Note: the PDK is modified. The flow below ran on IHP SG13G2 with a modified .lib file, in which the cells' delays, pin capacitances and power were randomly rescaled. The results are therefore not those of the original IHP SG13G2. The other PDK files (.lef, .gds, wire RC) are unchanged.

`src/rtl/regfile_wb_arbiter_if.sv`:
```
// Writeback bus for the register-file write arbiter: decode issue port,
// two writeback requesters, and the regfile write port, scoreboard and nzp.
interface regfile_wb_arbiter_if #(
  parameter int DATA_W = 16,
  parameter int ADDR_W = 3
);
  localparam int NREGS = 2 ** ADDR_W;

  logic              issue_valid;
  logic [ADDR_W-1:0] issue_dr;
  logic              issue_ready;

  logic              a_valid;
  logic [ADDR_W-1:0] a_dr;
  logic [DATA_W-1:0] a_data;
  logic              a_setcc;
  logic              a_ready;

  logic              b_valid;
  logic [ADDR_W-1:0] b_dr;
  logic [DATA_W-1:0] b_data;
  logic              b_setcc;
  logic              b_ready;

  logic              rf_ldreg;
  logic [ADDR_W-1:0] rf_dr;
  logic [DATA_W-1:0] rf_in;
  logic [2:0]        nzp;
  logic [NREGS-1:0]  busy;

  modport master (
    output issue_valid, issue_dr,
    output a_valid, a_dr, a_data, a_setcc,
    output b_valid, b_dr, b_data, b_setcc,
    input  issue_ready, a_ready, b_ready,
    input  rf_ldreg, rf_dr, rf_in, nzp, busy
  );

  modport slave (
    input  issue_valid, issue_dr,
    input  a_valid, a_dr, a_data, a_setcc,
    input  b_valid, b_dr, b_data, b_setcc,
    output issue_ready, a_ready, b_ready,
    output rf_ldreg, rf_dr, rf_in, nzp, busy
  );
endinterface

```
`src/rtl/regfile_wb_arbiter.sv`:
```
// Round-robin owner of the LC-3b regfile write port, with a pending-write
// scoreboard for decode hazards and N/Z/P condition-code update.
//
// state  | meaning
// PRIO_A | A wins the next contested grant
// PRIO_B | B wins the next contested grant
module regfile_wb_arbiter #(
  parameter int DATA_W    = 16,
  parameter int ADDR_W    = 3,
  parameter int PRIO_INIT = 0
) (
  input logic                clk_50,
  input logic                reset,
  regfile_wb_arbiter_if.slave bus
);
  localparam int NREGS = 2 ** ADDR_W;

  typedef enum logic {
    PRIO_A = 1'b0,
    PRIO_B = 1'b1
  } prio_t;

  localparam prio_t PRIO_RST = (PRIO_INIT != 0) ? PRIO_B : PRIO_A;

  prio_t             prio_q, prio_d;
  logic              grant_a, grant_b, accept, issue_ok;
  logic [ADDR_W-1:0] sel_dr;
  logic [DATA_W-1:0] sel_data;
  logic              sel_setcc;

  logic [NREGS-1:0]  busy_q, busy_d;
  logic              rf_ldreg_q;
  logic [ADDR_W-1:0] rf_dr_q;
  logic [DATA_W-1:0] rf_in_q;
  logic [2:0]        nzp_q;

  function automatic logic [2:0] cc_of(input logic [DATA_W-1:0] d);
    if (d[DATA_W-1])   return 3'b100;
    else if (d == '0)  return 3'b010;
    else               return 3'b001;
  endfunction

  always_ff @(posedge clk_50) begin
    if (reset) prio_q <= PRIO_RST;
    else       prio_q <= prio_d;
  end

  // Pointer moves to the loser only when both sides competed.
  always_comb begin
    prio_d  = prio_q;
    grant_a = 1'b0;
    grant_b = 1'b0;
    if (!reset) begin
      if (bus.a_valid && bus.b_valid) begin
        if (prio_q == PRIO_A) begin
          grant_a = 1'b1;
          prio_d  = PRIO_B;
        end else begin
          grant_b = 1'b1;
          prio_d  = PRIO_A;
        end
      end else begin
        grant_a = bus.a_valid;
        grant_b = bus.b_valid;
      end
    end
  end

  always_comb begin
    accept    = grant_a | grant_b;
    sel_dr    = grant_b ? bus.b_dr    : bus.a_dr;
    sel_data  = grant_b ? bus.b_data  : bus.a_data;
    sel_setcc = grant_b ? bus.b_setcc : bus.a_setcc;
    issue_ok  = !reset && bus.issue_valid && !busy_q[bus.issue_dr];
  end

  // Clear first so a same-register issue on the write edge keeps the bit set.
  always_comb begin
    busy_d = busy_q;
    if (rf_ldreg_q) busy_d[rf_dr_q] = 1'b0;
    if (issue_ok)   busy_d[bus.issue_dr] = 1'b1;
  end

  always_ff @(posedge clk_50) begin
    if (reset) begin
      rf_ldreg_q <= 1'b0;
      rf_dr_q    <= '0;
      rf_in_q    <= '0;
      nzp_q      <= 3'b010;
      busy_q     <= '0;
    end else begin
      rf_ldreg_q <= accept;
      busy_q     <= busy_d;
      if (accept) begin
        rf_dr_q <= sel_dr;
        rf_in_q <= sel_data;
        if (sel_setcc) nzp_q <= cc_of(sel_data);
      end
    end
  end

  assign bus.a_ready     = grant_a;
  assign bus.b_ready     = grant_b;
  assign bus.issue_ready = !reset && !busy_q[bus.issue_dr];
  assign bus.rf_ldreg    = rf_ldreg_q;
  assign bus.rf_dr       = rf_dr_q;
  assign bus.rf_in       = rf_in_q;
  assign bus.nzp         = nzp_q;
  assign bus.busy        = busy_q;
endmodule

```
`src/flat_wrapper.sv`:
```
// flat-port wrapper written by rule: the top's interface ports become plain ports
module regfile_wb_arbiter_flat 
#(
  parameter int DATA_W    = 16,
  parameter int ADDR_W    = 3,
  parameter int PRIO_INIT = 0
)
  (clk_50, reset, bus_issue_valid, bus_issue_dr, bus_a_valid, bus_a_dr, bus_a_data, bus_a_setcc, bus_b_valid, bus_b_dr, bus_b_data, bus_b_setcc, bus_issue_ready, bus_a_ready, bus_b_ready, bus_rf_ldreg, bus_rf_dr, bus_rf_in, bus_nzp, bus_busy);
  regfile_wb_arbiter_if #(.DATA_W(DATA_W), .ADDR_W(ADDR_W)) bus_i ();
  input logic clk_50;
  input logic reset;
  input wire logic [$bits(bus_i.issue_valid)-1:0] bus_issue_valid;
  input wire logic [$bits(bus_i.issue_dr)-1:0] bus_issue_dr;
  input wire logic [$bits(bus_i.a_valid)-1:0] bus_a_valid;
  input wire logic [$bits(bus_i.a_dr)-1:0] bus_a_dr;
  input wire logic [$bits(bus_i.a_data)-1:0] bus_a_data;
  input wire logic [$bits(bus_i.a_setcc)-1:0] bus_a_setcc;
  input wire logic [$bits(bus_i.b_valid)-1:0] bus_b_valid;
  input wire logic [$bits(bus_i.b_dr)-1:0] bus_b_dr;
  input wire logic [$bits(bus_i.b_data)-1:0] bus_b_data;
  input wire logic [$bits(bus_i.b_setcc)-1:0] bus_b_setcc;
  output wire logic [$bits(bus_i.issue_ready)-1:0] bus_issue_ready;
  output wire logic [$bits(bus_i.a_ready)-1:0] bus_a_ready;
  output wire logic [$bits(bus_i.b_ready)-1:0] bus_b_ready;
  output wire logic [$bits(bus_i.rf_ldreg)-1:0] bus_rf_ldreg;
  output wire logic [$bits(bus_i.rf_dr)-1:0] bus_rf_dr;
  output wire logic [$bits(bus_i.rf_in)-1:0] bus_rf_in;
  output wire logic [$bits(bus_i.nzp)-1:0] bus_nzp;
  output wire logic [$bits(bus_i.busy)-1:0] bus_busy;
  assign bus_i.issue_valid = bus_issue_valid;
  assign bus_i.issue_dr = bus_issue_dr;
  assign bus_i.a_valid = bus_a_valid;
  assign bus_i.a_dr = bus_a_dr;
  assign bus_i.a_data = bus_a_data;
  assign bus_i.a_setcc = bus_a_setcc;
  assign bus_i.b_valid = bus_b_valid;
  assign bus_i.b_dr = bus_b_dr;
  assign bus_i.b_data = bus_b_data;
  assign bus_i.b_setcc = bus_b_setcc;
  assign bus_issue_ready = bus_i.issue_ready;
  assign bus_a_ready = bus_i.a_ready;
  assign bus_b_ready = bus_i.b_ready;
  assign bus_rf_ldreg = bus_i.rf_ldreg;
  assign bus_rf_dr = bus_i.rf_dr;
  assign bus_rf_in = bus_i.rf_in;
  assign bus_nzp = bus_i.nzp;
  assign bus_busy = bus_i.busy;
  regfile_wb_arbiter #(.DATA_W(DATA_W), .ADDR_W(ADDR_W), .PRIO_INIT(PRIO_INIT)) u_core (.clk_50(clk_50), .reset(reset), .bus(bus_i));
endmodule
```
`config.mk`:
```
export PLATFORM = ihp-sg13g2
export DESIGN_NAME = regfile_wb_arbiter_flat
export DESIGN_NICKNAME = d
export VERILOG_FILES = /design/src/rtl/regfile_wb_arbiter_if.sv /design/src/rtl/regfile_wb_arbiter.sv /design/src/flat_wrapper.sv
export SDC_FILE = /design/constraint.sdc
export NUM_CORES = 1
export LEC_CHECK = 0
export BUFFER_PORTS_ARGS = -buffer_cell sg13g2_buf_2
export CAP_MARGIN = 20
export CORE_MARGIN = 20
export CORE_UTILIZATION = 46
export CTS_BUF_LIST = sg13g2_buf_4 sg13g2_buf_8
export CTS_CLUSTER_SIZE = 6
export DETAILED_ROUTE_END_ITERATION = 8
export LIB_FILES = /design/modified/sg13g2_stdcell_typ_1p20V_25C.lib
export MAX_ROUTING_LAYER = Metal4
export PLACE_DENSITY = 0.79
export SLEW_MARGIN = 20
export SYNTH_ARGS = -nofsm -noshare
export SYNTH_HDL_FRONTEND = slang
export SYNTH_SLANG_ARGS = --single-unit
```
`constraint.sdc`:
```
create_clock -name clk_50 -period 0.8 [get_ports clk_50]
set_input_delay 0.08 -clock clk_50 [delete_from_list [all_inputs] [get_ports clk_50]]
set_output_delay 0.08 -clock clk_50 [all_outputs]
set_load 0.03 [all_outputs]
```
`ihp-sg13g2_excerpts/config.mk`:
```
# From ihp-sg13g2/config.mk (excerpt)
# A value set with ?= is a default, which the design's own settings replace.
export DONT_USE_CELLS += \
sg13g2_lgcp_1 \
sg13g2_sighold \
sg13g2_slgcp_1 \
sg13g2_dfrbp_2
export IO_PLACER_V ?= Metal2
export IO_PLACER_H ?= Metal3
export MIN_ROUTING_LAYER    ?= Metal2
export MAX_ROUTING_LAYER    ?= Metal5
```
`ihp-sg13g2_excerpts/tech.lef`:
```
# From ihp-sg13g2/lef/sg13g2_tech.lef (excerpt)
LAYER Metal2
  TYPE ROUTING ;
  DIRECTION VERTICAL ;
  PITCH 0.48 ;
  WIDTH 0.20 ;
END Metal2
LAYER Metal3
  TYPE ROUTING ;
  DIRECTION HORIZONTAL ;
  PITCH 0.42 ;
  WIDTH 0.20 ;
END Metal3
LAYER Metal4
  TYPE ROUTING ;
  DIRECTION VERTICAL ;
  PITCH 0.48 ;
  WIDTH 0.20 ;
END Metal4
LAYER Metal5
  TYPE ROUTING ;
  DIRECTION HORIZONTAL ;
  PITCH 0.42 ;
  WIDTH 0.20 ;
END Metal5
# From ihp-sg13g2/lef/sg13g2_stdcell.lef (excerpt)
SITE CoreSite
  CLASS CORE ;
  SIZE 0.48 BY 3.78 ;
END CoreSite
```
`ihp-sg13g2_excerpts/setRC.tcl`:
```
# From ihp-sg13g2/setRC.tcl (excerpt)
# Resistance in kohm and capacitance in pF, per um of wire. Final timing uses extracted values instead.
set_layer_rc -layer Metal2 -resistance 2.53519E-03 -capacitance 1.69121E-04
set_layer_rc -layer Metal3 -resistance 1.54329E-03 -capacitance 1.82832E-04
set_layer_rc -layer Metal4 -resistance 6.31424E-04 -capacitance 1.66454E-04
set_layer_rc -layer Metal5 -resistance 6.84051E-04 -capacitance 8.57431E-05
set_wire_rc -signal -resistance 2.07259E-03 -capacitance 1.73072E-04
set_wire_rc -clock -resistance 2.48603E-03 -capacitance 1.44812E-04
```
`ihp-sg13g2_excerpts/modified/cells.lib`:
```
/* modified .lib: these are not the original PDK's values */
/* Excerpt of the modified library that the flow read. Cells: for some kinds of gate, the type with
   the most instances after synthesis (run 1). It also covers part of the worst setup path after
   layout (run 1). Delay tables are given for some arcs of that path, cut to the rows and columns
   near its slews and loads. Where several tables fit an arc's edges, the slowest sets its delay;
   tables that set no delay on this path are left out. The other tables are samples, cut to their
   first index points. Everything else is left out. */
/* /design/modified/sg13g2_stdcell_typ_1p20V_25C.lib (modified) */
library (sg13g2_stdcell_typ_1p20V_25C) {
  delay_model : table_lookup;
  capacitive_load_unit (1,pf);
  leakage_power_unit : "1pW";
  time_unit : "1ns";
  voltage_unit : "1V";
  nom_voltage : 1.2;
  power_lut_template (POWER_7x7ds1) {
    variable_1 : input_transition_time;
    variable_2 : total_output_net_capacitance;
  }
  lu_table_template (TIMING_DELAY_7x7ds1) {
    variable_1 : input_net_transition;
    variable_2 : total_output_net_capacitance;
  }
  power_lut_template (passive_POWER_7x1ds1) {
    variable_1 : input_transition_time;
  }
  cell (sg13g2_a21oi_1) {
    area : 9.072;
    cell_leakage_power : 60.6728;
    pin (Y) {
      direction : "output";
      function : "!((A1*A2)+B1)";
      max_capacitance : 0.3;
      timing () {
        related_pin : "A1";
        timing_sense : negative_unate;
        timing_type : combinational;
        cell_rise (TIMING_DELAY_7x7ds1) {
          index_1 ("0.0186, 0.0966");
          index_2 ("0.001, 0.0234, 0.039");
          values ( \
            "0.0342444, 0.130453, 0.196177", \
            "0.0530329, 0.154148, 0.220182" \
          );
        }
      }
    }
    pin (A1) {
      direction : "input";
      capacitance : 0.00316462;
      rise_capacitance : 0.00313522;
      fall_capacitance : 0.00319402;
    }
    pin (A2) {
      direction : "input";
      capacitance : 0.00320196;
      rise_capacitance : 0.00325061;
      fall_capacitance : 0.00315332;
    }
    pin (B1) {
      direction : "input";
      capacitance : 0.0030222;
      rise_capacitance : 0.00309624;
      fall_capacitance : 0.00294818;
    }
  }
  cell (sg13g2_and3_1) {
    area : 12.7008;
    cell_leakage_power : 65.9979;
    pin (X) {
      direction : "output";
      function : "(A*B*C)";
      max_capacitance : 0.3;
      timing () {
        related_pin : "A";
        timing_sense : positive_unate;
        timing_type : combinational;
        cell_rise (TIMING_DELAY_7x7ds1) {
          index_1 ("0.0186, 0.0966, 0.174");
          index_2 ("0.001, 0.0234, 0.039");
          values ( \
            "0.0593343, 0.109235, 0.138251", \
            "0.080322, 0.13056, 0.159766", \
            "0.0956003, 0.146851, 0.176071" \
          );
        }
      }
    }
    pin (A) {
      direction : "input";
      capacitance : 0.00248501;
      rise_capacitance : 0.00247803;
      fall_capacitance : 0.00249197;
    }
    pin (B) {
      direction : "input";
      capacitance : 0.00246412;
      rise_capacitance : 0.0025054;
      fall_capacitance : 0.00242284;
    }
    pin (C) {
      direction : "input";
      capacitance : 0.00247203;
      rise_capacitance : 0.00252508;
      fall_capacitance : 0.00241898;
    }
  }
  cell (sg13g2_buf_1) {
    area : 7.2576;
    cell_leakage_power : 65.087;
    pin (X) {
      direction : "output";
      function : "A";
      max_capacitance : 0.3;
    }
    pin (A) {
      direction : "input";
      capacitance : 0.00181071;
      rise_capacitance : 0.00183418;
      fall_capacitance : 0.00178724;
    }
  }
  cell (sg13g2_buf_2) {
    area : 9.072;
    pin (X) {
      direction : "output";
      function : "A";
      max_capacitance : 0.6;
      timing () {
        related_pin : "A";
        timing_sense : positive_unate;
        timing_type : combinational;
        cell_rise (TIMING_DELAY_7x7ds1) {
          index_1 ("0.0186, 0.0966, 0.174");
          index_2 ("0.001, 0.0468");
          values ( \
            "0.033641, 0.0757212", \
            "0.056105, 0.0988338", \
            "0.0706398, 0.114257" \
          );
        }
      }
    }
    pin (A) {
      direction : "input";
      capacitance : 0.00209541;
      rise_capacitance : 0.0021304;
      fall_capacitance : 0.00206042;
    }
  }
  cell (sg13g2_buf_8) {
    area : 23.5872;
    pin (X) {
      direction : "output";
      function : "A";
      max_capacitance : 2.4;
      timing () {
        related_pin : "A";
        timing_sense : positive_unate;
        timing_type : combinational;
        cell_rise (TIMING_DELAY_7x7ds1) {
          index_1 ("0.0186, 0.0966");
          index_2 ("0.001, 0.1872");
          values ( \
            "0.0335222, 0.0772266", \
            "0.0562071, 0.100617" \
          );
        }
      }
    }
    pin (A) {
      direction : "input";
      capacitance : 0.00685262;
      rise_capacitance : 0.00696708;
      fall_capacitance : 0.00673818;
    }
  }
  cell (sg13g2_dfrbpq_1) {
    area : 48.9888;
    cell_leakage_power : 224.627;
    pin (Q) {
      direction : "output";
      function : "IQ";
      max_capacitance : 0.3;
    }
    pin (CLK) {
      direction : "input";
      capacitance : 0.00204956;
      rise_capacitance : 0.00219732;
      fall_capacitance : 0.00187718;
      internal_power () {
        rise_power (passive_POWER_7x1ds1) {
          index_1 ("0.0186, 0.0966, 0.174");
          values ( \
            "0.0152446, 0.0147115, 0.0147479" \
          );
        }
      }
    }
    pin (D) {
      direction : "input";
      capacitance : 0.00105052;
      rise_capacitance : 0.00104305;
      fall_capacitance : 0.00105799;
    }
    pin (RESET_B) {
      direction : "input";
      capacitance : 0.00376413;
      rise_capacitance : 0.00377148;
      fall_capacitance : 0.003758;
    }
    ff (IQ,IQN) {
      clear : "RESET_B'";
      clocked_on : "CLK";
      next_state : "D";
    }
  }
  cell (sg13g2_dfrbpq_2) {
    area : 50.8032;
    pin (Q) {
      direction : "output";
      function : "IQ";
      max_capacitance : 0.6;
      timing () {
        related_pin : "CLK";
        timing_sense : non_unate;
        timing_type : rising_edge;
        cell_rise (TIMING_DELAY_7x7ds1) {
          index_1 ("0.0186, 0.0966");
          index_2 ("0.001, 0.0468");
          values ( \
            "0.182552, 0.260777", \
            "0.223481, 0.301696" \
          );
        }
      }
    }
    pin (CLK) {
      direction : "input";
      capacitance : 0.0020565;
      rise_capacitance : 0.00220451;
      fall_capacitance : 0.00188383;
    }
    pin (D) {
      direction : "input";
      capacitance : 0.00105323;
      rise_capacitance : 0.00104586;
      fall_capacitance : 0.0010606;
    }
    pin (RESET_B) {
      direction : "input";
      capacitance : 0.00379673;
      rise_capacitance : 0.0038044;
      fall_capacitance : 0.00379035;
    }
    ff (IQ,IQN) {
      clear : "RESET_B'";
      clocked_on : "CLK";
      next_state : "D";
    }
  }
  cell (sg13g2_inv_1) {
    area : 5.4432;
    cell_leakage_power : 28.9815;
    pin (Y) {
      direction : "output";
      function : "!(A)";
      max_capacitance : 0.3;
      timing () {
        related_pin : "A";
        timing_sense : negative_unate;
        timing_type : combinational;
        cell_rise (TIMING_DELAY_7x7ds1) {
          index_1 ("0.0186, 0.0966");
          index_2 ("0.001, 0.0234");
          values ( \
            "0.0137783, 0.0568809", \
            "0.0266884, 0.0853439" \
          );
        }
      }
    }
    pin (A) {
      direction : "input";
      capacitance : 0.00243733;
      rise_capacitance : 0.00248132;
      fall_capacitance : 0.00239335;
    }
  }
  cell (sg13g2_mux2_1) {
    area : 18.144;
    cell_leakage_power : 152.73;
    pin (X) {
      direction : "output";
      function : "(!S*A0)+(S*A1)";
      max_capacitance : 0.3;
      timing () {
        related_pin : "S";
        timing_sense : negative_unate;
        timing_type : combinational;
        when : "(A0 * !A1)";
        cell_fall (TIMING_DELAY_7x7ds1) {
          index_1 ("0.0186, 0.0966");
          index_2 ("0.001, 0.0234, 0.039");
          values ( \
            "0.0817781, 0.120764, 0.142078", \
            "0.101475, 0.140418, 0.161805" \
          );
        }
      }
      internal_power () {
        related_pin : "S";
        rise_power (POWER_7x7ds1) {
          index_1 ("0.0186, 0.0966, 0.174");
          index_2 ("0.001, 0.0234");
          values ( \
            "0.0123444, 0.012862", \
            "0.0122202, 0.0127116", \
            "0.0121778, 0.0125728" \
          );
        }
      }
    }
    pin (A0) {
      direction : "input";
      capacitance : 0.00219663;
      rise_capacitance : 0.00223018;
      fall_capacitance : 0.00216308;
    }
    pin (A1) {
      direction : "input";
      capacitance : 0.00227884;
      rise_capacitance : 0.00231225;
      fall_capacitance : 0.00224543;
    }
    pin (S) {
      direction : "input";
      capacitance : 0.00398974;
      rise_capacitance : 0.00402631;
      fall_capacitance : 0.00395318;
    }
  }
  cell (sg13g2_nand2_1) {
    area : 7.2576;
    cell_leakage_power : 32.4982;
    pin (Y) {
      direction : "output";
      function : "!(A*B)";
      max_capacitance : 0.3;
      timing () {
        related_pin : "A";
        timing_sense : negative_unate;
        timing_type : combinational;
        cell_rise (TIMING_DELAY_7x7ds1) {
          index_1 ("0.0186, 0.0966");
          index_2 ("0.001, 0.0234");
          values ( \
            "0.0249898, 0.0955463", \
            "0.0480762, 0.142464" \
          );
        }
      }
    }
    pin (A) {
      direction : "input";
      capacitance : 0.00282821;
      rise_capacitance : 0.00286909;
      fall_capacitance : 0.00278734;
    }
    pin (B) {
      direction : "input";
      capacitance : 0.00291856;
      rise_capacitance : 0.00303411;
      fall_capacitance : 0.002803;
    }
  }
  cell (sg13g2_nor2_1) {
    area : 7.2576;
    cell_leakage_power : 36.4863;
    pin (Y) {
      direction : "output";
      function : "!(A+B)";
      max_capacitance : 0.3;
      timing () {
        related_pin : "B";
        timing_sense : negative_unate;
        timing_type : combinational;
        cell_rise (TIMING_DELAY_7x7ds1) {
          index_1 ("0.0186, 0.0966, 0.174");
          index_2 ("0.001, 0.0234, 0.039");
          values ( \
            "0.0322538, 0.152774, 0.234759", \
            "0.0530697, 0.184901, 0.266977", \
            "0.0643135, 0.215169, 0.298415" \
          );
        }
      }
      internal_power () {
        related_pin : "B";
        rise_power (POWER_7x7ds1) {
          index_1 ("0.0186, 0.0966, 0.174");
          index_2 ("0.001, 0.0234, 0.039");
          values ( \
            "0.00279114, 0.00331319, 0.00331633", \
            "0.0026869, 0.0029967, 0.00304108", \
            "0.00287945, 0.00296906, 0.00299285" \
          );
        }
      }
    }
    pin (A) {
      direction : "input";
      capacitance : 0.00243254;
      rise_capacitance : 0.00240974;
      fall_capacitance : 0.00245534;
    }
    pin (B) {
      direction : "input";
      capacitance : 0.00233525;
      rise_capacitance : 0.00239422;
      fall_capacitance : 0.00227627;
    }
  }
  cell (sg13g2_nor3_2) {
    area : 16.3296;
    pin (Y) {
      direction : "output";
      function : "!(A+B+C)";
      max_capacitance : 0.6;
      timing () {
        related_pin : "A";
        timing_sense : negative_unate;
        timing_type : combinational;
        cell_rise (TIMING_DELAY_7x7ds1) {
          index_1 ("0.0186, 0.0966, 0.174");
          index_2 ("0.001, 0.0468, 0.078");
          values ( \
            "0.0635366, 0.249807, 0.374764", \
            "0.0863503, 0.274703, 0.400112", \
            "0.0998953, 0.294483, 0.41993" \
          );
        }
      }
    }
    pin (A) {
      direction : "input";
      capacitance : 0.00460775;
      rise_capacitance : 0.00455513;
      fall_capacitance : 0.00466038;
    }
    pin (B) {
      direction : "input";
      capacitance : 0.00460144;
      rise_capacitance : 0.00460012;
      fall_capacitance : 0.00460275;
    }
    pin (C) {
      direction : "input";
      capacitance : 0.00445748;
      rise_capacitance : 0.00459452;
      fall_capacitance : 0.00432043;
    }
  }
  cell (sg13g2_o21ai_1) {
    area : 9.072;
    cell_leakage_power : 83.5824;
    pin (Y) {
      direction : "output";
      function : "!((A1+A2)*B1)";
      max_capacitance : 0.3;
      timing () {
        related_pin : "A1";
        timing_sense : negative_unate;
        timing_type : combinational;
        cell_rise (TIMING_DELAY_7x7ds1) {
          index_1 ("0.0186, 0.0966");
          index_2 ("0.001, 0.0234, 0.039");
          values ( \
            "0.0474575, 0.158775, 0.234999", \
            "0.0676973, 0.181783, 0.258207" \
          );
        }
      }
    }
    pin (A1) {
      direction : "input";
      capacitance : 0.00337155;
      rise_capacitance : 0.00346418;
      fall_capacitance : 0.00327892;
    }
    pin (A2) {
      direction : "input";
      capacitance : 0.0033406;
      rise_capacitance : 0.00352754;
      fall_capacitance : 0.00315366;
    }
    pin (B1) {
      direction : "input";
      capacitance : 0.00320963;
      rise_capacitance : 0.00329962;
      fall_capacitance : 0.00311964;
    }
  }
  cell (sg13g2_or2_1) {
    area : 9.072;
    cell_leakage_power : 65.4901;
    pin (X) {
      direction : "output";
      function : "(A+B)";
      max_capacitance : 0.3;
      timing () {
        related_pin : "A";
        timing_sense : positive_unate;
        timing_type : combinational;
        cell_rise (TIMING_DELAY_7x7ds1) {
          index_1 ("0.0186, 0.0966, 0.174");
          index_2 ("0.001, 0.0234");
          values ( \
            "0.032129, 0.0697344", \
            "0.0533123, 0.091216", \
            "0.0669733, 0.105372" \
          );
        }
      }
    }
    pin (A) {
      direction : "input";
      capacitance : 0.00180219;
      rise_capacitance : 0.00179529;
      fall_capacitance : 0.00180908;
    }
    pin (B) {
      direction : "input";
      capacitance : 0.0016769;
      rise_capacitance : 0.00171474;
      fall_capacitance : 0.00163905;
    }
  }
  cell (sg13g2_tiehi) {
    area : 7.2576;
    cell_leakage_power : 23.2264;
    pin (L_HI) {
      direction : "output";
      function : "1";
    }
  }
  cell (sg13g2_xor2_1) {
    area : 14.5152;
    cell_leakage_power : 136.765;
    pin (X) {
      direction : "output";
      function : "(A^B)";
      max_capacitance : 0.3;
      timing () {
        related_pin : "A";
        timing_sense : non_unate;
        timing_type : combinational;
        cell_rise (TIMING_DELAY_7x7ds1) {
          index_1 ("0.0186, 0.0966, 0.174");
          index_2 ("0.001, 0.0234, 0.039");
          values ( \
            "0.0405211, 0.13156, 0.193913", \
            "0.0602643, 0.154399, 0.216955", \
            "0.0723465, 0.173625, 0.236704" \
          );
        }
      }
    }
    pin (A) {
      direction : "input";
      capacitance : 0.0052282;
      rise_capacitance : 0.00529042;
      fall_capacitance : 0.00516596;
    }
    pin (B) {
      direction : "input";
      capacitance : 0.00467341;
      rise_capacitance : 0.00474726;
      fall_capacitance : 0.00459955;
    }
  }
}
```
Results with the modified .lib:
Use of the excerpt's cells after synthesis (run 1)
instances and area
  library cell      count  total area (µm²)
  nor2_1            45     326.6
  dfrbpq_1          32     1567.6
  mux2_1            18     326.6
  a21oi_1           9      81.6
  nand2_1           9      65.3
  o21ai_1           6      54.4
  buf_1             6      43.5
  inv_1             6      32.7
  buf_2             3      27.2
  and3_1            2      25.4
  or2_1             2      18.1
  nor3_2            1      16.3
  xor2_1            1      14.5
  tiehi             1      7.3
  other types (13)  67     671.2
  all cells         208    3278.5

Slew, load and delay along the final worst setup path (run 1)
With extracted wires. A load is pins plus wire; the timer also models wire resistance, so a delay can differ from the table's value at that load.

start of the path
  path type = register to register
  clock arrival at the launching flip-flop = 0.1138 ns

arcs
  library cell  pins      edges         input wire delay (ns)  input slew (ns)  load capacitance (pF)  cell delay (ns)
  dfrbpq_2      CLK to Q  rise to rise  0.0000                 0.0204           0.0160                 0.2090
  nor2b_2       A to Y    rise to fall  0.0001                 0.0494           0.0104                 0.0376
  nor3_2        A to Y    fall to rise  0.0001                 0.0301           0.0102                 0.1044
  buf_2         A to X    rise to rise  0.0001                 0.0888           0.0278                 0.0785
  buf_8         A to X    rise to rise  0.0006                 0.0405           0.0241                 0.0453
  mux2_1        S to X    rise to fall  0.0001                 0.0156           0.0043                 0.0867
  nor2_1        B to Y    fall to rise  0.0000                 0.0223           0.0039                 0.0489
  nor3_1        C to Y    rise to fall  0.0000                 0.0501           0.0022                 0.0331

end of the path
  arrival time = 0.7586 ns
  required time = 0.7823 ns
  setup slack = 0.0237 ns

Results with the modified .lib:
==> run metrics, run 1 <==
Pre-antenna DRT Iters 4; H-tree lvl count 3; max_slew headroom 0.931; post-synth top area cell dfrbpq_1; worst slack, placed 15.2 ps; Hold Violations, Final 0; status complete, no violations; # Taps 0; Total GRT Usage 0.101; worst skew pair latency 110 ps; drt initial violations 73; Finished Cell Area 4680 um^2; Routed Antenna Nets 0; Layout area overhead 42.8%; CTS Root Cell buf_4; total power 4580 uW; vias in the first global route 1958; Min-Delay Endpoint u_core.bus.rf_dr[1]$_SDFFE_PP0P_; share of the synthesized area in the top cell type 0.478; Routed Metal3 length 3580 um; critical path arrival 760 ps; critical path capture point type flop; syn_area_per_cell 15.8 um^2; # clock sinks 32; Reg2Reg Depth 7; final max-slew violation count 0; Highest Signal Layer Metal4; Core ar. 6670 um^2; synth unique cells 27; Commonest cells post-synth 45 x nor2_1, 32 x dfrbpq_1, 23 x nor3_1; Port Buffers 81; DR WL Metal4 71 um; worst vdd ir 0.00522 V; Max-Cap Viols 0; synth warn 1; RSZ-0062 raised after global routing true; final cell utilization of the core 0.702; Post-Synthesis Cells 208; Post-DP Area 4370 um^2; R2R Setup Slk 20 ps; fillers 344; Vias 1860; hold depth 3; Die Y-Extent 124 um; Netlist Area Pre-Place 3280 um^2; post-route Metal2 wirelength 4540 um; post-detailed-route DRC marker count 0; P per Cell Area 977 nW/um^2; CTS tree built; first-pass GRT wire length 12400 um; Final WS setup 23.7 ps; GR Overflow Total 0; Setup TNS Final 0 ps; worst hold path class in2reg; leading post-synthesis cells by cell area dfrbpq_1 48%, mux2_1 10%, nor2_1 10%; Worst setup SP type flop; final setup fails 0; Critical Path RT 780 ps; Initial Util 0.492; final estimated routing congestion in global placement 0.719; reg2reg end u_core.bus.rf_in[7]$_SDFFE_PP0P_; pins over their fanout limit 0; hpwl dp 6820 um; most common cell in the netlist nor2_1; I/O pin total 82; Leak Pwr 0.0659 uW; Rows 21; Max Clock Freq 1290 MHz; clock slew at reported path FFs 20 ps; pin count of the biggest net entering global routing 9; min Tclk post-route 776 ps; cts bufs inserted 9; Primary FF master, synth dfrbpq_1; WL/cell 23.1 um; Clock Skew 2.49 ps; post-synthesis sequential area ratio 0.478; Seq cells post-synth 32; Vias per Instance 5.24; full die area 15500 um^2; fin crit share 0.970; critical path fanouts, max 5; FF-to-FF Start u_core.prio_q$_SDFFE_PP0P_; hold path start bus_b_dr[1]; Max clock buf depth 2; initial antenna violation count 0; n_diodes 0; critical path class reg2reg; Die Wd 124 um; final WL 8190 um; Nets 405; Worst Tran Pin Value 173 ps; share of post-route cells with drive strength above 1 0.346
power by group:
group          switching (uW)  internal [uW]
combinational             322            310
clock                     309            436
sequential               36.8           3160
total                     668           3910
metrics by stage:
stage | instances | hold WS [ps]
floorplan | 239 | 182
global placement | 339 | 230
detailed placement | 339 | 231
CTS | 349 | 108
global route | 355 | 104
finish | 355 | 112
final cells by class:
| cell class | instances | area (um^2) | share of cell area |
|---|---|---|---|
| Timing Repair Buffer | 117 | 1030 | 0.220 |
| Inverter | 6 | 32.7 | 0.00698 |
| Multi-Input combinational cell | 159 | 1680 | 0.359 |
| Sequential cell | 32 | 1570 | 0.336 |
| Tie cell | 32 | 232 | 0.0496 |
| Clock buffer | 9 | 131 | 0.0279 |
logic make-up after synthesis:
| group | Yosys count | share of synthesized area |
|---|---|---|
| AO/OA/AOI/OAI | 21 | 0.0630 |
| XOR/XNOR | 1 | 0.00443 |
| other | 1 | 0.00221 |
| AND/OR/NAND/NOR | 119 | 0.317 |
| buffers and inverters | 16 | 0.0360 |
| multiplexers | 18 | 0.0996 |
| flip-flops | 32 | 0.478 |
layer usage:
metal	GRT usage	vias up
Metal5	-	-
Metal4	0	0
Metal3	0.114	21
Metal2	0.185	825
Metal1	-	1014
flip-flops by register name, summed over array words and instances (netlist names):
register and flops:
u_core.bus.busy 8, u_core.bus.nzp 3, u_core.bus.rf_dr 3, u_core.bus.rf_in 16, u_core.bus.rf_ldreg 1, u_core.prio_q 1
worst max path at each step:
stage,end,depth (start not counted),from,slack [ps]
after floorplan,u_core.bus.busy[5]$_SDFF_PP0_,5,u_core.bus.busy[6]$_SDFF_PP0_,9
after global placement,u_core.bus.rf_in[1]$_SDFFE_PP0P_,7,u_core.prio_q$_SDFFE_PP0P_,40
after detailed placement,u_core.bus.rf_in[7]$_SDFFE_PP0P_,7,u_core.prio_q$_SDFFE_PP0P_,20
after CTS,bus_issue_ready,6,u_core.bus.busy[0]$_SDFF_PP0_,0.3
after global routing,bus_issue_ready,6,u_core.bus.busy[0]$_SDFF_PP0_,-20
final,u_core.bus.rf_in[7]$_SDFFE_PP0P_,7,u_core.prio_q$_SDFFE_PP0P_,20
repair_timing:
action | CTS | global route
gates resized for setup | 2 | 28
pin swaps | 1 | 6
setup endpoints to repair | 1 | 19
hold buffers | 0 | 0
setup buffers | 1 | 6
worst max-delay path, cell delays in order (launching register included):
cell and delay, ps:
dfrbpq_2 210, nor2b_2 40, nor3_2 100, buf_2 80, buf_8 50, mux2_1 90, nor2_1 50, nor3_1 30
cell usage in the layout (no fill, tap or decap), types with 2 or more instances in the layout:
cell and n:
nor2_2 12, nor4_1 11, nand2b_1 8, o21ai_1 6, dfrbpq_1 29, and3_1 2, inv_1 6, nand4_1 3
nor2b_1 5, mux2_1 18, nand3b_1 3, buf_2 87, nor2_1 33, nor3_1 17, dfrbpq_2 3, a22oi_1 4
nor3_2 7, buf_1 28, buf_4 10, or2_1 2, a21oi_1 9, tiehi 32, nand3_1 4, nand2_1 8
No activity file was read; power rests on OpenSTA's default activity.
==> run 2, diff against run 1 <==
SETUP_SLACK_MARGIN = 0.5   (was not set)
Results with the modified .lib:
==> run 2 against run 1 <==
  * The run now ends with negative setup slack unresolved
  * Flip-flop and latch count unchanged
  * Total power increased by 9.3%
  * Via count increased by 23%
  * Count of clock-buffer cells in the layout unchanged
  * Utilization increased by 18 points
  * Register-to-register slack got worse by 50 ps
  * Sequential share of layout area decreased by 5.8 points
  * Highest routed layer unchanged
==> run metrics, run 2 (synthesized netlist as in run 1, its figures left out) <==
# Taps 0; Int Pwr 4200 uW; P per Cell Area 854 nW/um^2; worst skew pair latency 120 ps; Max stage delay on crit path 210 ps; critical path capture point type flop; Initial Util 0.492; Max-Cap Viols 0; Switching Fraction 0.160; I/O pin total 82; H-tree lvl count 3; initial antenna violation count 0; failing checks negative setup slack; Leak Pwr 0.0611 uW; hpwl dp 6950 um; full die area 15500 um^2; R2R Setup Slk -30 ps; Nets 439; Routed Metal3 length 3950 um; Rows 21; share of post-route cells with drive strength above 1 0.521; Crit path max-delay family simple AND/OR/NAND/NOR gates; clock slew at reported path FFs 20 ps; number of flip-flops in the largest register 16; Vias per Instance 5.89; Bufs and invs on worst path 2; worst vdd ir 0.0123 V; post-route Metal2 wirelength 6390 um; most frequent cells in the layout 67 x buf_2, 40 x buf_8, 40 x buf_1; # clock sinks 32; CP most frequent cell buf_2; final estimated routing congestion in global placement 0.701; Max clock buf depth 2; Critical Path RT 790 ps; Clock Skew 3.43 ps; CTS Root Cell buf_4; final setup fails 3; FF-to-FF Start u_core.prio_q$_SDFFE_PP0P_; final max-slew violation count 0; status complete, but fails checks; Total GRT Usage 0.117; final WL 11500 um; Vias 2296; RSZ-0062 raised after global routing true; hold path start bus_b_dr[2]; cts bufs inserted 9; post-detailed-route DRC marker count 0; pins over their fanout limit 0; vias in the first global route 2134; Slowest-stage cell, CP dfrbpq_2; Min-Delay Endpoint u_core.bus.rf_dr[2]$_SDFFE_PP0P_; n_diodes 0; fin crit share 1.03; Seq pwr share 0.651; GR Overflow Total 0; worst hold path class in2reg; drt initial violations 228; Worst setup SP type flop; Pre-antenna DRT Iters 4; Hold Violations, Final 0; worst slack, placed -8.46 ps; Die Y-Extent 124 um; Post-DP Area 4390 um^2; critical path arrival 810 ps; Layout area overhead 78.6%; Clock Power Share 0.157; hold depth 3; Routed Antenna Nets 0; Finished Cell Area 5860 um^2; min Tclk post-route 825 ps; Worst Tran Pin Value 205 ps; Max Clock Freq 1210 MHz; CTS tree built; most common cell after layout, fill and taps aside buf_2; max_slew headroom 0.918; crit path cell chain nor2b_2, nor3_2, buf_2, nand2b_1, and3_1, buf_2, nor2_2; first-pass GRT wire length 14400 um; Die Wd 124 um; critical path class reg2reg; Core ar. 6670 um^2; DR WL Metal4 1140 um; Port Buffers 81; # hold bufs at CTS 0; reg2reg end u_core.bus.nzp[2]$_SDFFE_PP0P_; WL/cell 29.4 um; pin count of the biggest net entering global routing 9; Reg2Reg Depth 7; Psw 801 uW; critical path fanouts, max 3; Gate power share 0.192; Final WS setup -25.1 ps
[run 2: worst max path at each step]
stage / from / end / slack (ps) / cells after the start
floorplan: u_core.bus.busy[4]$_SDFF_PP0_ / u_core.bus.busy[4]$_SDFF_PP0_ / 80 / 5
global placement: u_core.prio_q$_SDFFE_PP0P_ / u_core.bus.rf_in[7]$_SDFFE_PP0P_ / 40 / 7
detailed placement: u_core.prio_q$_SDFFE_PP0P_ / u_core.bus.rf_in[7]$_SDFFE_PP0P_ / -8 / 7
CTS: u_core.prio_q$_SDFFE_PP0P_ / u_core.bus.rf_in[9]$_SDFFE_PP0P_ / 40 / 7
global route: u_core.prio_q$_SDFFE_PP0P_ / u_core.bus.nzp[2]$_SDFFE_PP0P_ / -60 / 7
finish: u_core.prio_q$_SDFFE_PP0P_ / u_core.bus.nzp[2]$_SDFFE_PP0P_ / -30 / 7
[run 2: what timing repair did]
| action | 4_1_cts | 5_1_grt |
|---|---|---|
| setup buffers | 30 | 18 |
| endpoints found under the setup margin | 66 | 66 |
| resized for setup | 106 | 48 |
| hold endpoints to repair | 0 | 0 |
| pin swaps | 16 | 15 |
[run 2: power groups by stage]
stage,Combinational [uW],Sequential [uW],Clock [uW]
final,960,3260,785
after global routing,1010,3260,862
after CTS,814,3250,781
after detailed placement,592,3260,0
after global placement,584,3250,0
after floorplan,268,3340,0
[run 2: metal layers]
metal	share of wire	track usage	up-vias
Metal1	-	-	1082
Metal2	0.56	0.239	1074
Metal3	0.34	0.114	140
Metal4	0.099	0	0
Metal5	0	-	-
[run 2: area by class of cell]
class | count | area (um^2)
fill | 203 | 813
clock buffer | 9 | 131
inverter | 6 | 39.9
sequential | 32 | 1630
timing repair buffer | 151 | 1990
clock inverter | 1 | 5.44
multi-input combinational | 159 | 1830
tie | 32 | 232
[run 2: worst register-to-register path: stages, from the launching register on]
cell and delay (ps):
dfrbpq_2 210, nor2b_2 40, nor3_2 110, buf_2 80, nand2b_1 90, and3_1 100
buf_2 50, nor2_2 20
[run 2: per-stage QoR]
step | total power [uW] | cells | util | hold slack (ps) | setup TNS, ps
after global routing | 5140 | 390 | 0.878 | 119 | -464
after detailed placement | 3850 | 332 | 0.658 | 232 | -11.8
after floorplan | 3610 | 239 | - | 182 | 0
after global placement | 3840 | 332 | 0.658 | 232 | 0
final | 5000 | 390 | 0.878 | 115 | -40.3
after CTS | 4850 | 372 | 0.813 | 105 | 0
==> run 3, diff against run 2 <==
--- a/config.mk
+++ b/config.mk
@@ -6,8 +6,10 @@
 export NUM_CORES = 1
 export LEC_CHECK = 0
+export ABC_AREA = 1
 export BUFFER_PORTS_ARGS = -buffer_cell sg13g2_buf_2
 export CAP_MARGIN = 20
+export CORE_ASPECT_RATIO = 0.8
 export CORE_MARGIN = 20
-export CORE_UTILIZATION = 46
+export CORE_UTILIZATION = 47
 export CTS_BUF_LIST = sg13g2_buf_4 sg13g2_buf_8
 export CTS_CLUSTER_SIZE = 6
@@ -15,5 +17,5 @@
 export LIB_FILES = /design/modified/sg13g2_stdcell_typ_1p20V_25C.lib
 export MAX_ROUTING_LAYER = Metal4
-export PLACE_DENSITY = 0.79
+export PLACE_DENSITY = 0.8
 export SETUP_SLACK_MARGIN = 0.5
 export SLEW_MARGIN = 20
==> constraint.sdc (replaced) <==
create_clock -name clk_50 -period 0.8 [get_ports clk_50]
set_input_delay 0.16 -clock clk_50 [delete_from_list [all_inputs] [get_ports clk_50]]
set_output_delay 0.16 -clock clk_50 [all_outputs]
set_load 0.03 [all_outputs]
Results with the modified .lib:
==> run 3 against run 2 <==
  * The flow now stops in 5_1_grt
  * Area after synthesis increased by 7.1%
  * Synthesized cell count increased by 25%
==> run metrics, run 3 <==
H-tree lvl count 3; last stage reached 5_1_grt; # clock sinks 32; final estimated routing congestion in global placement 0.756; Die Y-Extent 117 um; Rows 19; hpwl dp 7820 um; post-GRT worst EP u_core.bus.nzp[0]$_SDFFE_PP0P_/D; Initial Util 0.509; post-synthesis sequential area ratio 0.447; Port Buffers 81; share of the synthesized area in the top cell type 0.447; leading post-synthesis cells by cell area dfrbpq_1 45%, a21oi_1 14%, nand2_1 8.1%; Post-Synthesis Cells 259; initial antenna violation count 0; Die Wd 137 um; post-synth top area cell dfrbpq_1; worst slack, placed -131 ps; CTS Root Cell buf_4; Max clock buf depth 2; cts bufs inserted 9; most common cell in the netlist a21oi_1; Seq cells post-synth 32; I/O pin total 82; synth warn 1; pin count of the biggest net entering global routing 9; worst ep type register input; Netlist Area Pre-Place 3510 um^2; syn_area_per_cell 13.6 um^2; status stopped before the end; Commonest cells post-synth 54 x a21oi_1, 39 x nand2_1, 32 x dfrbpq_1; Primary FF master, synth dfrbpq_1; synth unique cells 20; stop err [ERROR DPL-0033] detailed placement checks failed during check placement.
==> run 3: stage by stage <==
| step | cell area (um^2) | hold WS (ps) | utilization | instances |
|---|---|---|---|---|
| CTS | 6290 | 202 | 0.912 | 471 |
| detailed placement | 4970 | 297 | 0.721 | 427 |
| global placement | 4970 | 288 | 0.721 | 427 |
| floorplan | 3880 | 263 | - | 290 |
==> run 3: logic make-up after synthesis <==
group | Yosys count | share of synthesized area
and+or+nand+nor | 127 | 0.314
AOI/OAI and AO/OA | 65 | 0.170
DFF | 32 | 0.447
buffers and inverters | 34 | 0.0677
other | 1 | 0.00207
==> run 3: repair_timing <==
| action | 4_1_cts |
|---|---|
| setup buffers | 35 |
| hold buffers | 0 |
| cloned | 0 |
| endpoints found under the setup margin | 66 |
| resized for setup | 146 |
| pin swaps | 18 |
==> run 4, diff against run 3 <==
CORE_ASPECT_RATIO = not set   (was 0.8)
CORE_UTILIZATION = 40   (was 47)
CTS_BUF_LIST = not set   (was sg13g2_buf_4 sg13g2_buf_8)
CTS_CLUSTER_SIZE = not set   (was 6)
MAX_ROUTING_LAYER = not set   (was Metal4)
PLACE_DENSITY = not set   (was 0.8)
PLACE_DENSITY_LB_ADDON = 0.15   (was not set)
SETUP_SLACK_MARGIN = not set   (was 0.5)
clock period = 1.05 ns   (was 0.8 ns; I/O delays follow)
Results with the modified .lib:
==> run 4 against run 3 <==
  * The flow now finishes without violations
  * Synthesized cell count unchanged
  * Area after synthesis did not move
==> run metrics, run 4 <==
final WL 8640 um; reg2reg end u_core.bus.nzp[1]$_SDFFE_PP1P_; Pre-antenna DRT Iters 4; Max-Cap Viols 0; share of post-route cells with drive strength above 1 0.255; R2R Setup Slk 120 ps; full die area 17900 um^2; initial antenna violation count 0; worst skew pair latency 120 ps; # clock sinks 32; Commonest cells post-synth 54 x a21oi_1, 39 x nand2_1, 32 x dfrbpq_1; crit path cell chain nor2_2, buf_1, nor3_1, nor2_1, or2_1, or2_1, or2_1, or2_1, o21ai_1; final setup fails 0; Max stage delay on crit path 220 ps; Routed Antenna Nets 0; critical path capture point type flop; drt initial violations 73; synth warn 1; Leak Pwr 0.106 uW; Hold Violations, Final 0; xor and xnor area share after synthesis 0; Netlist Area Pre-Place 3510 um^2; Worst Tran Pin Value 164 ps; FF-to-FF Start u_core.prio_q$_SDFFE_PP0P_; Slowest-stage cell, CP dfrbpq_1; Min-Delay Endpoint u_core.prio_q$_SDFFE_PP0P_; Critical Path RT 1040 ps; CTS tree built; critical path arrival 920 ps; pin count of the biggest net entering global routing 9; Routed Metal3 length 3850 um; final hold slack 243 ps; Post-CTS Setup Inserts 0; leading post-synthesis cells by cell area dfrbpq_1 45%, a21oi_1 14%, nand2_1 8.1%; fin crit share 0.881; CTS Root Cell buf_4; final estimated routing congestion in global placement 0.572; compound-cell area share of the yosys netlist 0.170; min Tclk post-route 926 ps; Setup TNS Final 0 ps; worst hold path class in2reg; hold path start bus_b_valid; pins over their fanout limit 0; Nets 442; max_slew headroom 0.934; Primary FF master, synth dfrbpq_1; Die Wd 134 um; share of the synthesized area in the top cell type 0.447; main combinational cell family by area after synthesis simple AND/OR/NAND/NOR gates; Port Buffers 81; I/O pin total 82; GR Overflow Total 0; Seq cells post-synth 32; Max clock buf depth 2; # hold bufs at CTS 0; Bufs and invs on worst path 1; n_diodes 0; mux contribution to synthesized area 0; most common cell in the netlist a21oi_1; Layout area overhead 33.1%; post-synthesis sequential area ratio 0.447; most common cell after layout, fill and taps aside buf_2; synth unique cells 20; CP most frequent cell or2_1; hpwl dp 7290 um; final max-slew violation count 0; Core ar. 8450 um^2; worst vdd ir 0.00703 V; post-route Metal2 wirelength 4720 um; DR WL Metal4 77 um; cts bufs inserted 9; Die Y-Extent 134 um; P per Cell Area 742 nW/um^2; H-tree lvl count 3; Rows 24; # Taps 0; number of gates resized after cts 0; critical path fanouts, max 6; Max Clock Freq 1080 MHz; status complete, no violations; first-pass GRT wire length 13300 um; Vias per Instance 5.17; hold depth 3; post-synth top area cell dfrbpq_1; Total GRT Usage 0.0690; Post-Synthesis Cells 259; RSZ-0062 raised after global routing false; number of flip-flops in the largest register 16; Highest Signal Layer Metal4; WL/cell 22.1 um; Clock Skew 2.32 ps; syn_area_per_cell 13.6 um^2; simple-gate share of the synthesized area 0.314; Vias 2026; post-detailed-route DRC marker count 0; fillers 528; Initial Util 0.416; critical path class reg2reg; Reg2Reg Depth 9; most frequent cells in the layout 83 x buf_2, 54 x a21oi_1, 39 x nand2_1; Worst setup SP type flop; vias in the first global route 2112; Crit path max-delay family simple AND/OR/NAND/NOR gates; clock slew at reported path FFs 20 ps
run 4: worst register-to-register path, delay by kind of cell, from the launching register on:
kind,cells,stage delay [ps]
flops,1,220
compound gates,1,50
simple gates,7,460
buf+inv,1,70
run 4: cell families (layout without fill, tap and decap cells):
logic type	Yosys count	in the layout
other cells	1	32
buf+inv	34	136
compound gates	65	65
simple gates	127	127
flops	32	32
run 4: where the power goes:
| group | internal, uW | switching (uW) | total, uW |
|---|---|---|---|
| clock network | 332 | 243 | 575 |
| registers | 2400 | 26.5 | 2430 |
| logic | 196 | 268 | 465 |
| total | 2930 | 538 | 3470 |
run 4: area by class of cell:
class / instances / area (um^2) / area share
clock buffers: 9 / 131 / 0.0280
inverters: 20 / 111 / 0.0237
multi-input cells: 192 / 1710 / 0.365
flip-flops and latches: 32 / 1570 / 0.335
tie cells: 32 / 232 / 0.0497
repair buffers: 107 / 927 / 0.198
run 4: how the worst max path moves through the flow:
stage,start,to,slack [ps],cells past startpoint
2_1_floorplan,u_core.bus.busy[6]$_SDFF_PP0_,bus_issue_ready,60,4
3_3_place_gp,bus_a_valid,u_core.bus.nzp[1]$_SDFFE_PP1P_,70,12
3_5_place_dp,bus_b_valid,u_core.bus.nzp[0]$_SDFFE_PP0P_,50,12
4_1_cts,u_core.bus.busy[6]$_SDFF_PP0_,bus_issue_ready,130,5
5_1_grt,u_core.prio_q$_SDFFE_PP0P_,u_core.bus.nzp[0]$_SDFFE_PP0P_,40,10
6_report,u_core.prio_q$_SDFFE_PP0P_,u_core.bus.nzp[1]$_SDFFE_PP1P_,120,9
run 4: per-stage QoR:
step	total power [uW]	util	worst slack, ps	instances	cell area, um^2
6_report	3470	0.553	124	392	4670
5_1_grt	3590	0.553	39.4	392	4670
4_1_cts	3490	0.553	126	392	4670
3_5_place_dp	2910	0.538	49.0	383	4540
3_3_place_gp	2910	0.538	65.3	383	4540
2_1_floorplan	2720	-	61.9	290	3740
run 4: per-layer routing:
layer,vias up,global-route usage
Metal1,1121,-
Metal2,884,0.178
Metal3,21,0.107
Metal4,0,0
Metal5,-,0
